===== src/rtl/cdb_arbiter.sv =====
// CDB writeback slot arbiter: multiplier reservations shift toward the bus, and the remaining
// slots go to branch, then mem, then ALU requesters. Define CDB_ARB_RR_EN for round-robin ALUs.
module cdb_arbiter #(
  parameter int unsigned N_CDB      = 3,
  parameter int unsigned NUM_BRANCH = 1,
  parameter int unsigned NUM_MEM    = 1,
  parameter int unsigned NUM_ALU    = 3,
  parameter int unsigned NUM_MULT   = 1,
  parameter int unsigned MULT_LAT   = 4
) (
  input  logic                         clock,
  input  logic                         reset,
  input  logic                         mispredict,
  input  logic [NUM_BRANCH-1:0]        branch_req,
  input  logic [NUM_MEM-1:0]           mem_req,
  input  logic [NUM_ALU-1:0]           alu_req,
  input  logic [NUM_MULT-1:0]          mult_issue,
  output logic [NUM_BRANCH-1:0]        branch_grants,
  output logic [NUM_MEM-1:0]           mem_grants,
  output logic [NUM_ALU-1:0]           alu_grants,
  output logic [$clog2(N_CDB+1)-1:0]   free_slots
);

  localparam int unsigned CW = $clog2(N_CDB + 1);
  localparam logic [CW-1:0] NCdbW = CW'(N_CDB);

  // res_q[k]: multiply results that will broadcast k cycles from now
  logic [CW-1:0] res_q [1:MULT_LAT-1];
  logic [CW-1:0] mult_cnt;
  logic [CW-1:0] budget;

`ifdef CDB_ARB_RR_EN
  localparam int unsigned PW = (NUM_ALU > 1) ? $clog2(NUM_ALU) : 1;
  logic [PW-1:0] rr_ptr_q, rr_ptr_d;
  int unsigned   last_alu;
  logic          alu_any;
`endif

  always_comb begin
    mult_cnt = '0;
    for (int i = 0; i < NUM_MULT; i++) begin
      mult_cnt = mult_cnt + CW'(mult_issue[i]);
    end
  end

  // Reset forces the full width so issue sees a clean bus while state is being cleared
  assign free_slots = reset ? NCdbW : (NCdbW - res_q[1]);

  always_comb begin
    int unsigned idx;
    branch_grants = '0;
    mem_grants    = '0;
    alu_grants    = '0;
    budget        = free_slots;
    idx           = 0;
`ifdef CDB_ARB_RR_EN
    last_alu      = 0;
    alu_any       = 1'b0;
`endif
    if (!reset && !mispredict) begin
      for (int i = 0; i < NUM_BRANCH; i++) begin
        if (branch_req[i] && budget != '0) begin
          branch_grants[i] = 1'b1;
          budget           = budget - 1'b1;
        end
      end
      for (int i = 0; i < NUM_MEM; i++) begin
        if (mem_req[i] && budget != '0) begin
          mem_grants[i] = 1'b1;
          budget        = budget - 1'b1;
        end
      end
      for (int i = 0; i < NUM_ALU; i++) begin
`ifdef CDB_ARB_RR_EN
        idx = (int'(rr_ptr_q) + i) % NUM_ALU;
`else
        idx = i;
`endif
        if (alu_req[idx] && budget != '0) begin
          alu_grants[idx] = 1'b1;
          budget          = budget - 1'b1;
`ifdef CDB_ARB_RR_EN
          last_alu        = idx;
          alu_any         = 1'b1;
`endif
        end
      end
    end
  end

`ifdef CDB_ARB_RR_EN
  assign rr_ptr_d = alu_any ? PW'((last_alu + 1) % NUM_ALU) : rr_ptr_q;

  // Grants are already zero under mispredict, so the pointer holds without extra gating
  always_ff @(posedge clock) begin
    if (reset) begin
      rr_ptr_q <= '0;
    end else begin
      rr_ptr_q <= rr_ptr_d;
    end
  end
`endif

  always_ff @(posedge clock) begin
    if (reset) begin
      for (int k = 1; k < MULT_LAT; k++) begin
        res_q[k] <= '0;
      end
    end else begin
      for (int k = 1; k < MULT_LAT - 1; k++) begin
        res_q[k] <= res_q[k+1];
      end
      res_q[MULT_LAT-1] <= mult_cnt;
    end
  end

endmodule


===== config.mk =====
export PLATFORM = asap7
export DESIGN_NAME = cdb_arbiter
export DESIGN_NICKNAME = d
export VERILOG_FILES = /design/src/rtl/cdb_arbiter.sv
export SDC_FILE = /design/constraint.sdc
export NUM_CORES = 1
export LEC_CHECK = 0
export BUFFER_PORTS_ARGS = -buffer_cell BUFx3_ASAP7_75t_R
export CORE_AREA = 1 1 5.1 5.3
export CORNER = BC
export DETAILED_ROUTE_END_ITERATION = 16
export DIE_AREA = 0 0 6.1 6.3
export PLACE_DENSITY = 0.46
export SLEW_MARGIN = 20
export SYNTH_ARGS = -nofsm -noshare
export SYNTH_HDL_FRONTEND = slang
export SYNTH_SLANG_ARGS = --single-unit

===== constraint.sdc =====
# times in ps, capacitances in fF
create_clock -name clock -period 152 [get_ports clock]
set_clock_uncertainty 20 [all_clocks]
set_input_delay 30.4 -clock clock [delete_from_list [all_inputs] [get_ports clock]]
set_output_delay 30.4 -clock clock [all_outputs]
set_load 1 [all_outputs]

### Word level (Yosys, flattened, before mapping)

Memories as Yosys holds them, arrays and structs flattened.
Cells that the tools add are included.

* bitwise operators: 3
* muxes and demuxes: 23
* $add $sub $neg: 5
* reduce and logical (&&, ||, !) cells: 13

Operator list (count)
* 2-to-1 mux 2 bit: 12
* 2-to-1 mux 1 bit: 10
* nonzero test 2 bit: 5
* subtractor 2 x 1 -> 2 bit (second input constant): 4
* logical AND 1 bit: 6
* 2-to-1 mux 3 bit: 1
* bitwise OR 1 bit: 3
* zero test 1 bit: 2
* subtractor 2 bit (first input constant): 1

* input port bits: 9
* RAM bits: 6
* output and inout bits: 7
* bits in registers: 0
* memories: 1

Memory list
* res_q: words 3, width 2, read ports 3, clocked after Yosys merged registers in 0, wr ports 3, RTL line 28 `logic [CW-1:0] res_q [1:MULT_LAT-1];`

### Longest topological paths before layout

Gate-level depths: netlist (run 1).
An unclocked memory read counts as a cell.

* depth after elaboration: 23
* gate-level depth with buffers: 3
* mapped depth without buffers: 3

### Least setup slack after synthesis (run 1)

OpenSTA, ideal clock, no wires.

* path type: register -> output
* start: register, netlist name res_q[0][2]
* end: output port alu_grants[2]
* required time: 101.6 ps
* stages on the path, launching flop included: 4
* buffers on the path: 0
* path slack: 12.8 ps
* arrival time: 88.8 ps
* cells stage by stage: DFFHQNx1 -> NOR2x1 -> OAI21x1 -> AND4x2

RTL lines
* end: declaration: RTL line 20 `output logic [NUM_ALU-1:0] alu_grants,`

==> results.ini, run 1 <==
[pwr]
switchingPower_w = 0.00002639
seqPwrFrac = 0.296
intPower_w = 0.00008087
p_leak_nw = 3.329
finalPower_w = 0.0001073
power_frac_clock = 0.466
p_comb_frac = 0.238
p_sw_frac = 0.2460
ir_drop_v = 0.002536
power_density_nw_per_um2 = 19260

[routing]
wl_per_cell_um = 0.8684
drc = 0
drt-total-wl_um = 66
vias = 278
first_iter_violations = 0
detail-route-antenna-nets = 0
routed_via_density = 3.658
first_pass_iters = 1

[timing]
slew_violations = 0
fmax_mhz = 5571
tightest_slew_ps = 24.18
rsz0062_at_grt = yes
fin_setup_tns_ps = -56.16
period_minus_slack_ps = 179.5
fin_crit_sh = 1.181
final-setup-viol-count = 4
slew_headroom = 0.9244
hold_viol = 0
setup_slack_ps = -27.51
hold_ws_ps = 6.285

[die]
ios = 16
die_x_um = 6.100
core-area_um2 = 16.40
placementRows = 15
start_util = 0.1769
fp.dieH_um = 6.300
die_area_um2 = 38.43

[synth]
seq_area_frac_synth = 0.3015
yosysWarningCount = 2
synth_nets = 34
netlist_area_um2 = 2.901
ys_ff_latch = 3
synthCells = 25
syn_avg_cell_area_um2 = 0.1160
ys_types = 15

[outcome]
status = finished, violations left
violations = setup timing

[run]
maxCapViolCount = 0

[global_routing]
track_usage = 0.02461
grt_pass1_vias = 266
grt_max_degree = 5
grt_overflow = 0
grt_pass1_wl_um = 113

[final_layout]
area.sequential_um2 = 0.8748
layout_commonest_cell = BUFx3
largest_reg_flops = 3
layout_common_cells = BUFx3, BUFx2
fillerInstances = 99
syn_to_final_growth_pct = 91.99
drive_above_1_share = 0.6957
multiInputGateArea_um2 = 1.735
nets = 56
largestRegisters = res_q x3
regMostFlops = res_q
diodes = 0

[cts]
clockRootBuffer = BUFx2
cts_tree = done
clk_latency_ps = 25
cts_setup_buffers = 0
htreeDepth = 1
cts_buffers = 3
cts.clk_slew.worst_paths_ps = 7
clock-sinks = 3
clockBufferDepth = 2

[setup_path]
cp.arrival_ps = 129
path_cells = NOR2x1 -> OAI21x1 -> AND4x2 -> BUFx3
slowest_stage = DFFHQNx1
setup.worst_path.class = register to primary output
crit_family = flip-flops
cp_max_fo = 3
cp-end-kind = primary output
start_kind = register
worst-path-buf-inv = 1
max_stage_delay_ps = 42
critical_path_required_ps = 102

[worst_hold_path]
hold_class = input pin to register

[placement]
place_hpwl_um = 58.80
gp_congestion = 0.4582
port_buffers = 14

what timing repair did:
item	4_1_cts	5_1_grt
hold buffers	1	0
gates cloned	0	0
gates resized for setup	1	0
endpoints found under the hold margin	1	0
setup endpoints to repair	4	4
pin swaps	3	0
power groups by stage:
stage | Combinational, W | Sequential, W | Clock [W]
floorplan | 0.0000104 | 0.0000323 | 0
global placement | 0.0000253 | 0.0000323 | 0
detailed placement | 0.0000252 | 0.0000323 | 0
CTS | 0.0000258 | 0.0000318 | 0.0000504
global route | 0.0000266 | 0.0000318 | 0.0000522
finish | 0.0000255 | 0.0000318 | 0.0000500
layer usage:
metal	vias to the layer above	share of wire	track usage	wire length, um
M4	4	0.17	0.02179	11
M3	28	0.35	0.03662	23
M6	0	0	0	0
M1	119	-	-	-
M2	127	0.41	0.05209	27
M7	-	0	0	0
M5	0	0.045	0.01415	3
cells by family (layout without fill, tap and decap cells):
kind of cell / Yosys count / after routing / share of synthesized area
buf+inv: 5 / 26 / 0.08543
other cells: 1 / 1 / 0.01508
flops: 3 / 3 / 0.3015
compound gates: 4 / 4 / 0.1910
fa+ha+maj: 1 / 1 / 0.04523
simple gates: 11 / 11 / 0.3618
through the flow:
stage                     instances  utilization  cell area (um^2)  worst slack [ps]
after floorplan                  25            -             2.901             12.79
after global placement           71       0.3164             5.190            -14.32
after detailed placement         71       0.3164             5.190            -14.13
after CTS                        76       0.3396             5.570            -28.18
after global routing             76       0.3396             5.570            -31.59
final                            76       0.3396             5.570            -27.51
area by class of cell:
type	count	share of cell area
multi-input cells	16	0.3115
repair buffers	18	0.2801
flip-flops and latches	3	0.1571
well taps	30	0.1571
clock buffers	4	0.05236
inverters	4	0.03403
tie cells	1	0.007853
Yosys cell counts:
| cell type | instances | area (um^2) |
|---|---|---|
| INVx1 | 4 | 0.1750 |
| AND2x2 | 3 | 0.2624 |
| DFFHQNx1 | 3 | 0.8748 |
| NOR2x1 | 3 | 0.2624 |
| NAND2x1 | 2 | 0.1750 |
| AND3x1 | 1 | 0.08748 |
| AND4x2 | 1 | 0.1166 |
| BUFx2 | 1 | 0.07290 |
| MAJx2 | 1 | 0.1312 |
| NOR2x2 | 1 | 0.1458 |
| OA211x2 | 1 | 0.1166 |
| OA21x2 | 1 | 0.1021 |
| OA31x2 | 1 | 0.2187 |
| OAI21x1 | 1 | 0.1166 |
| TIEHIx1 | 1 | 0.04374 |
final timing paths:
check | start | to | slack (ps) | depth (start not counted)
max | res_q[0][2] | alu_grants[2] | -28 | 4
min | reset | res_q[0][4] | 6 | 3
max reg2reg | res_q[0][4] | res_q[0][2] | 77 | 1
min reg2reg | res_q[0][6] | res_q[0][4] | 13 | 1
Power figures use the tool's default switching activity.
==> inputs of run 2 (changes only) <==
CELL_PAD_IN_SITES_DETAIL_PLACEMENT = 0   (was default)
CELL_PAD_IN_SITES_GLOBAL_PLACEMENT = 1   (was default)
PLACE_DENSITY = 0.58   (was 0.46)
==> results.ini, run 2 (synthesis results as in run 1) <==
[pwr]
seqPwrFrac = 0.299
p_comb_frac = 0.238
p_sw_frac = 0.2413
ir_drop_v = 0.002920
switchingPower_w = 0.00002566
p_leak_nw = 3.188
power_frac_clock = 0.463
intPower_w = 0.00008066
power_density_nw_per_um2 = 19450

[final_layout]
diodes = 0
layout_common_cells = BUFx3, BUFx2, INVx1
regMostFlops = res_q
layout_commonest_cell = BUFx3
drive_above_1_share = 0.6667
largestRegisters = res_q x3
area.sequential_um2 = 0.8748
stdcell_area_um2 = 5.468
syn_to_final_growth_pct = 88.47
largest_reg_flops = 3
multiInputGateArea_um2 = 1.735
fillerInstances = 96
nets = 55

[die]
fp.dieH_um = 6.300
die_area_um2 = 38.43
start_util = 0.1769
placementRows = 15
die_x_um = 6.100
core-area_um2 = 16.40
ios = 16

[timing]
setup_slack_ps = -26.85
rsz0062_at_grt = yes
tightest_slew_ps = 23.90
final-setup-viol-count = 3
fin_crit_sh = 1.177
period_minus_slack_ps = 178.8
slew_headroom = 0.9253
fin_setup_tns_ps = -45.28
hold_ws_ps = 6.309
hold_viol = 0
fmax_mhz = 5591
slew_violations = 0

[setup_path]
start_kind = register
rrSetupSlack_ps = 78
max_stage_delay_ps = 42
cp.arrival_ps = 128
worst-path-buf-inv = 1
crit_family = flip-flops
startpoint = res_q[0][2]
cp_max_fo = 3
path_cells = NOR2x1 -> OAI21x1 -> AND4x2 -> BUFx3
setup.worst_path.class = register to primary output
cp-end-kind = primary output
critical_path_required_ps = 102
slowest_stage = DFFHQNx1
r2r_start = res_q[0][6]

[placement]
port_buffers = 14
gp_congestion = 0.4733
place_hpwl_um = 57.10
placed_area_um2 = 5.103

[cts]
clockRootBuffer = BUFx2
postCtsResizedCells = 0
htreeDepth = 1
clk_latency_ps = 25
clock-sinks = 3
clockBufferDepth = 2
cts_tree = done
cts.clk_slew.worst_paths_ps = 7
cts_setup_buffers = 0
cts_buffers = 3

[routing]
wl_per_cell_um = 0.8800
detail-route-antenna-nets = 0
drt-total-wl_um = 66
vias = 278
first_iter_violations = 0
routed_via_density = 3.707
first_pass_iters = 1
drc = 0

[worst_hold_path]
hold_class = input pin to register
min_from = reset

[outcome]
status = finished, violations left
violations = setup timing

[global_routing]
track_usage = 0.02345
grt_max_degree = 5
grt_pass1_vias = 258
grt_pass1_wl_um = 105
grt_overflow = 0

[run]
maxCapViolCount = 0

-- run 2: through the flow --
| stage | setup WS (ps) | utilization | total power (W) | cells |
|---|---|---|---|---|
| 2_1_floorplan | 12.79 | - | 0.00004265 | 25 |
| 3_3_place_gp | -14.43 | 0.3111 | 0.00005739 | 70 |
| 3_5_place_dp | -14.17 | 0.3111 | 0.00005725 | 70 |
| 4_1_cts | -27.83 | 0.3333 | 0.0001068 | 75 |
| 5_1_grt | -31.49 | 0.3333 | 0.0001099 | 75 |
| 6_report | -26.85 | 0.3333 | 0.0001063 | 75 |
-- run 2: final timing paths --
path,end,depth (start not counted)
setup / recovery,alu_grants[2],4
hold / removal,res_q[0][2],3
setup reg to reg,res_q[0][4],1
hold reg to reg,res_q[0][2],1
-- run 2: worst min-delay path: stages --
cell and delay (ps):
BUFx3 12, BUFx3 13, NOR2x1 6
-- run 2: power groups by stage --
stage          combinational [W]  clock [W]  sequential [W]
2_1_floorplan          0.0000104          0       0.0000323
3_3_place_gp           0.0000251          0       0.0000323
3_5_place_dp           0.0000249          0       0.0000323
4_1_cts                0.0000255  0.0000495       0.0000318
5_1_grt                0.0000264  0.0000517       0.0000318
6_report               0.0000253  0.0000492       0.0000318
-- run 2: routing by layer --
layer	track usage	share of wire	wire length [um]	up-vias
M7	0	0	0	-
M3	0.03173	0.32	21	26
M6	0	0	0	0
M4	0.02982	0.20	13	4
M2	0.04179	0.42	28	131
M5	0.01741	0.045	3	0
M1	-	-	-	117
-- run 2: what timing repair did --
action                                  CTS  global route
pin swaps                                 3             0
hold buffers                              1             0
gates cloned                              0             0
endpoints found under the setup margin    4             4
hold endpoints to repair                  1             0
-- run 2: area by class of cell --
type,instances,share of cell area
clock buffer,4,0.05333
inverter,4,0.03200
multi-input combinational,16,0.3173
sequential,3,0.1600
tap,30,0.1600
tie,1,0.008000
timing repair buffer,17,0.2693
==> inputs of run 3 (changes only) <==
ABC_AREA = 1   (was default)
PLACE_DENSITY = 0.63   (was 0.58)
==> results.ini, run 3 <==
[outcome]
status = finished, violations left
violations = setup timing

[routing]
vias = 280
first_iter_violations = 0
drt-total-wl_um = 63
wl_per_cell_um = 0.7875
routed_via_density = 3.500
drc = 0
detail-route-antenna-nets = 0
first_pass_iters = 1

[synth]
netlist_area_um2 = 3.528
yosysTopAreaCellShare = 0.2479
synth_common_cells = INVx1, NAND2x1, NOR2x1
synth_area_leader_cell = DFFHQNx1
ys_types = 13
seq_area_frac_synth = 0.2479
synthTopCellsByArea = DFFHQNx1, AOI21x1, NAND2x1, NOR2x1, NAND3x2
syn_avg_cell_area_um2 = 0.1138
ys_ff_latch = 3
yosysMostFrequentCell = INVx1
ys.flop_type = DFFHQNx1
synthCells = 31
synthArstFlopShare = 0
synth_nets = 40
yosysWarningCount = 2

[setup_path]
slowest_stage = DFFHQNx1
start_kind = register
max_stage_delay_ps = 42
path_cells = NOR2x2 -> AOI21x1 -> OAI21x1 -> AOI211x1 -> BUFx3
critical_path_required_ps = 102
cp.arrival_ps = 140
rr_endpoint = res_q[0][4]
r2r_start = res_q[0][6]
endpoint = alu_grants[2]
cp-end-kind = primary output
startpoint = res_q[0][2]
cp_max_fo = 4
rr_worst_depth = 1
setup.worst_path.class = register to primary output
rrSetupSlack_ps = 77

[die]
placementRows = 15
die_x_um = 6.100
die_area_um2 = 38.43
fp.dieH_um = 6.300
ios = 16
start_util = 0.2151
core-area_um2 = 16.40

[timing]
fin_setup_tns_ps = -122.4
tightest_slew_ps = 29.31
hold_viol = 0
setup_slack_ps = -38.68
rsz0062_at_grt = yes
slew_violations = 0
period_minus_slack_ps = 190.7
fmax_mhz = 5244
slew_headroom = 0.9084
fin_crit_sh = 1.254
final-setup-viol-count = 4

[cts]
htreeDepth = 1
cts_buffers = 3
clock-sinks = 3
clk_latency_ps = 25
clockBufferDepth = 2
clockRootBuffer = BUFx2
cts_tree = done
cts.clk_slew.worst_paths_ps = 7

[final_layout]
stdcell_count = 80
multiInputGateArea_um2 = 2.245
area.sequential_um2 = 0.8748
fillerInstances = 96
layout_common_cells = BUFx3, BUFx2, NOR2x1, NAND2x1, INVx1
stdcell_area_um2 = 6.022
syn_to_final_growth_pct = 70.68
diodes = 0
regMostFlops = res_q
drive_above_1_share = 0.5400
largestRegisters = res_q x3
largest_reg_flops = 3
layout_commonest_cell = BUFx3
nets = 60

[placement]
placed_area_um2 = 5.482
dp_cells = 73
port_buffers = 14
gp_congestion = 0.4659
place_hpwl_um = 58.30

[run]
maxCapViolCount = 0

[global_routing]
track_usage = 0.02576
grt_pass1_wl_um = 122
grt_pass1_vias = 318
grt_overflow = 0
grt_max_degree = 6

[pwr]
ir_drop_v = 0.002177
p_leak_nw = 3.418
power_density_nw_per_um2 = 17880

[worst_hold_path]
hold_class = input pin to register

## run 3: worst min-delay path by stage
stage               cells after the start  slack [ps]          end         from
CTS                                     3           8  res_q[0][2]        reset
global route                            3           7  res_q[0][2]        reset
detailed placement                      1          13  res_q[0][2]  res_q[0][4]
floorplan                               1           6  res_q[0][2]        reset
global placement                        1          13  res_q[0][2]  res_q[0][4]
finish                                  3           7  res_q[0][2]        reset
## run 3: what timing repair did
item                       in CTS  in global routing
hold endpoints to repair        3                  0
pin swaps                       1                  4
setup buffers                   1                  0
resized for setup               1                  0
setup endpoints to repair       4                  4
hold buffers                    2                  0
cloned                          0                  0
## run 3: kinds of logic (layout without fill, tap and decap cells)
kind of cell           Yosys count  after routing  share of synthesized area
and+or+nand+nor                 14             14                     0.4215
other                            1              1                    0.01240
buffers and inverters            7             26                     0.1033
AOI/OAI and AO/OA                6              6                     0.2149
DFF                              3              3                     0.2479
## run 3: final cells by class
class / count / share of cell area
Tap cell: 30 / 0.1453
Sequential cell: 3 / 0.1453
Tie cell: 1 / 0.007264
Clock buffer: 4 / 0.04843
Timing Repair Buffer: 17 / 0.2421
Inverter: 5 / 0.03874
Multi-Input combinational cell: 20 / 0.3729
## run 3: routing by layer
| layer | up-vias | wire, um | global-route usage |
|---|---|---|---|
| M7 | - | 0 | 0 |
| M6 | 0 | 0 | 0 |
| M5 | 0 | 6 | 0.02285 |
| M4 | 8 | 12 | 0.01835 |
| M3 | 19 | 23 | 0.04068 |
| M2 | 124 | 20 | 0.04801 |
| M1 | 129 | - | - |
## run 3: worst max-delay path: cells and delay by family (launching register included)
family                 cells  cell delay (ps)
DFF                        1               42
AOI/OAI and AO/OA          3               39
and+or+nand+nor            1               17
buffers and inverters      1               16
## run 3: report_power, final
group	leakage (nW)	internal [W]	switching (W)
logic	2.76	0.0000133	0.0000127
registers	0.486	0.0000311	0.000000671
clock network	0.174	0.0000343	0.0000156
## run 3: metrics by stage
step                utilization  total power, W  setup slack, ps  hold WS (ps)
floorplan                     -      0.00004495            3.517         5.606
global placement         0.3342      0.00005732           -15.89         13.11
detailed placement       0.3342      0.00005730           -15.42         13.38
CTS                      0.3671       0.0001085           -39.94         8.266
global route             0.3671       0.0001112           -46.05         7.465
finish                   0.3671       0.0001077           -38.68         7.486
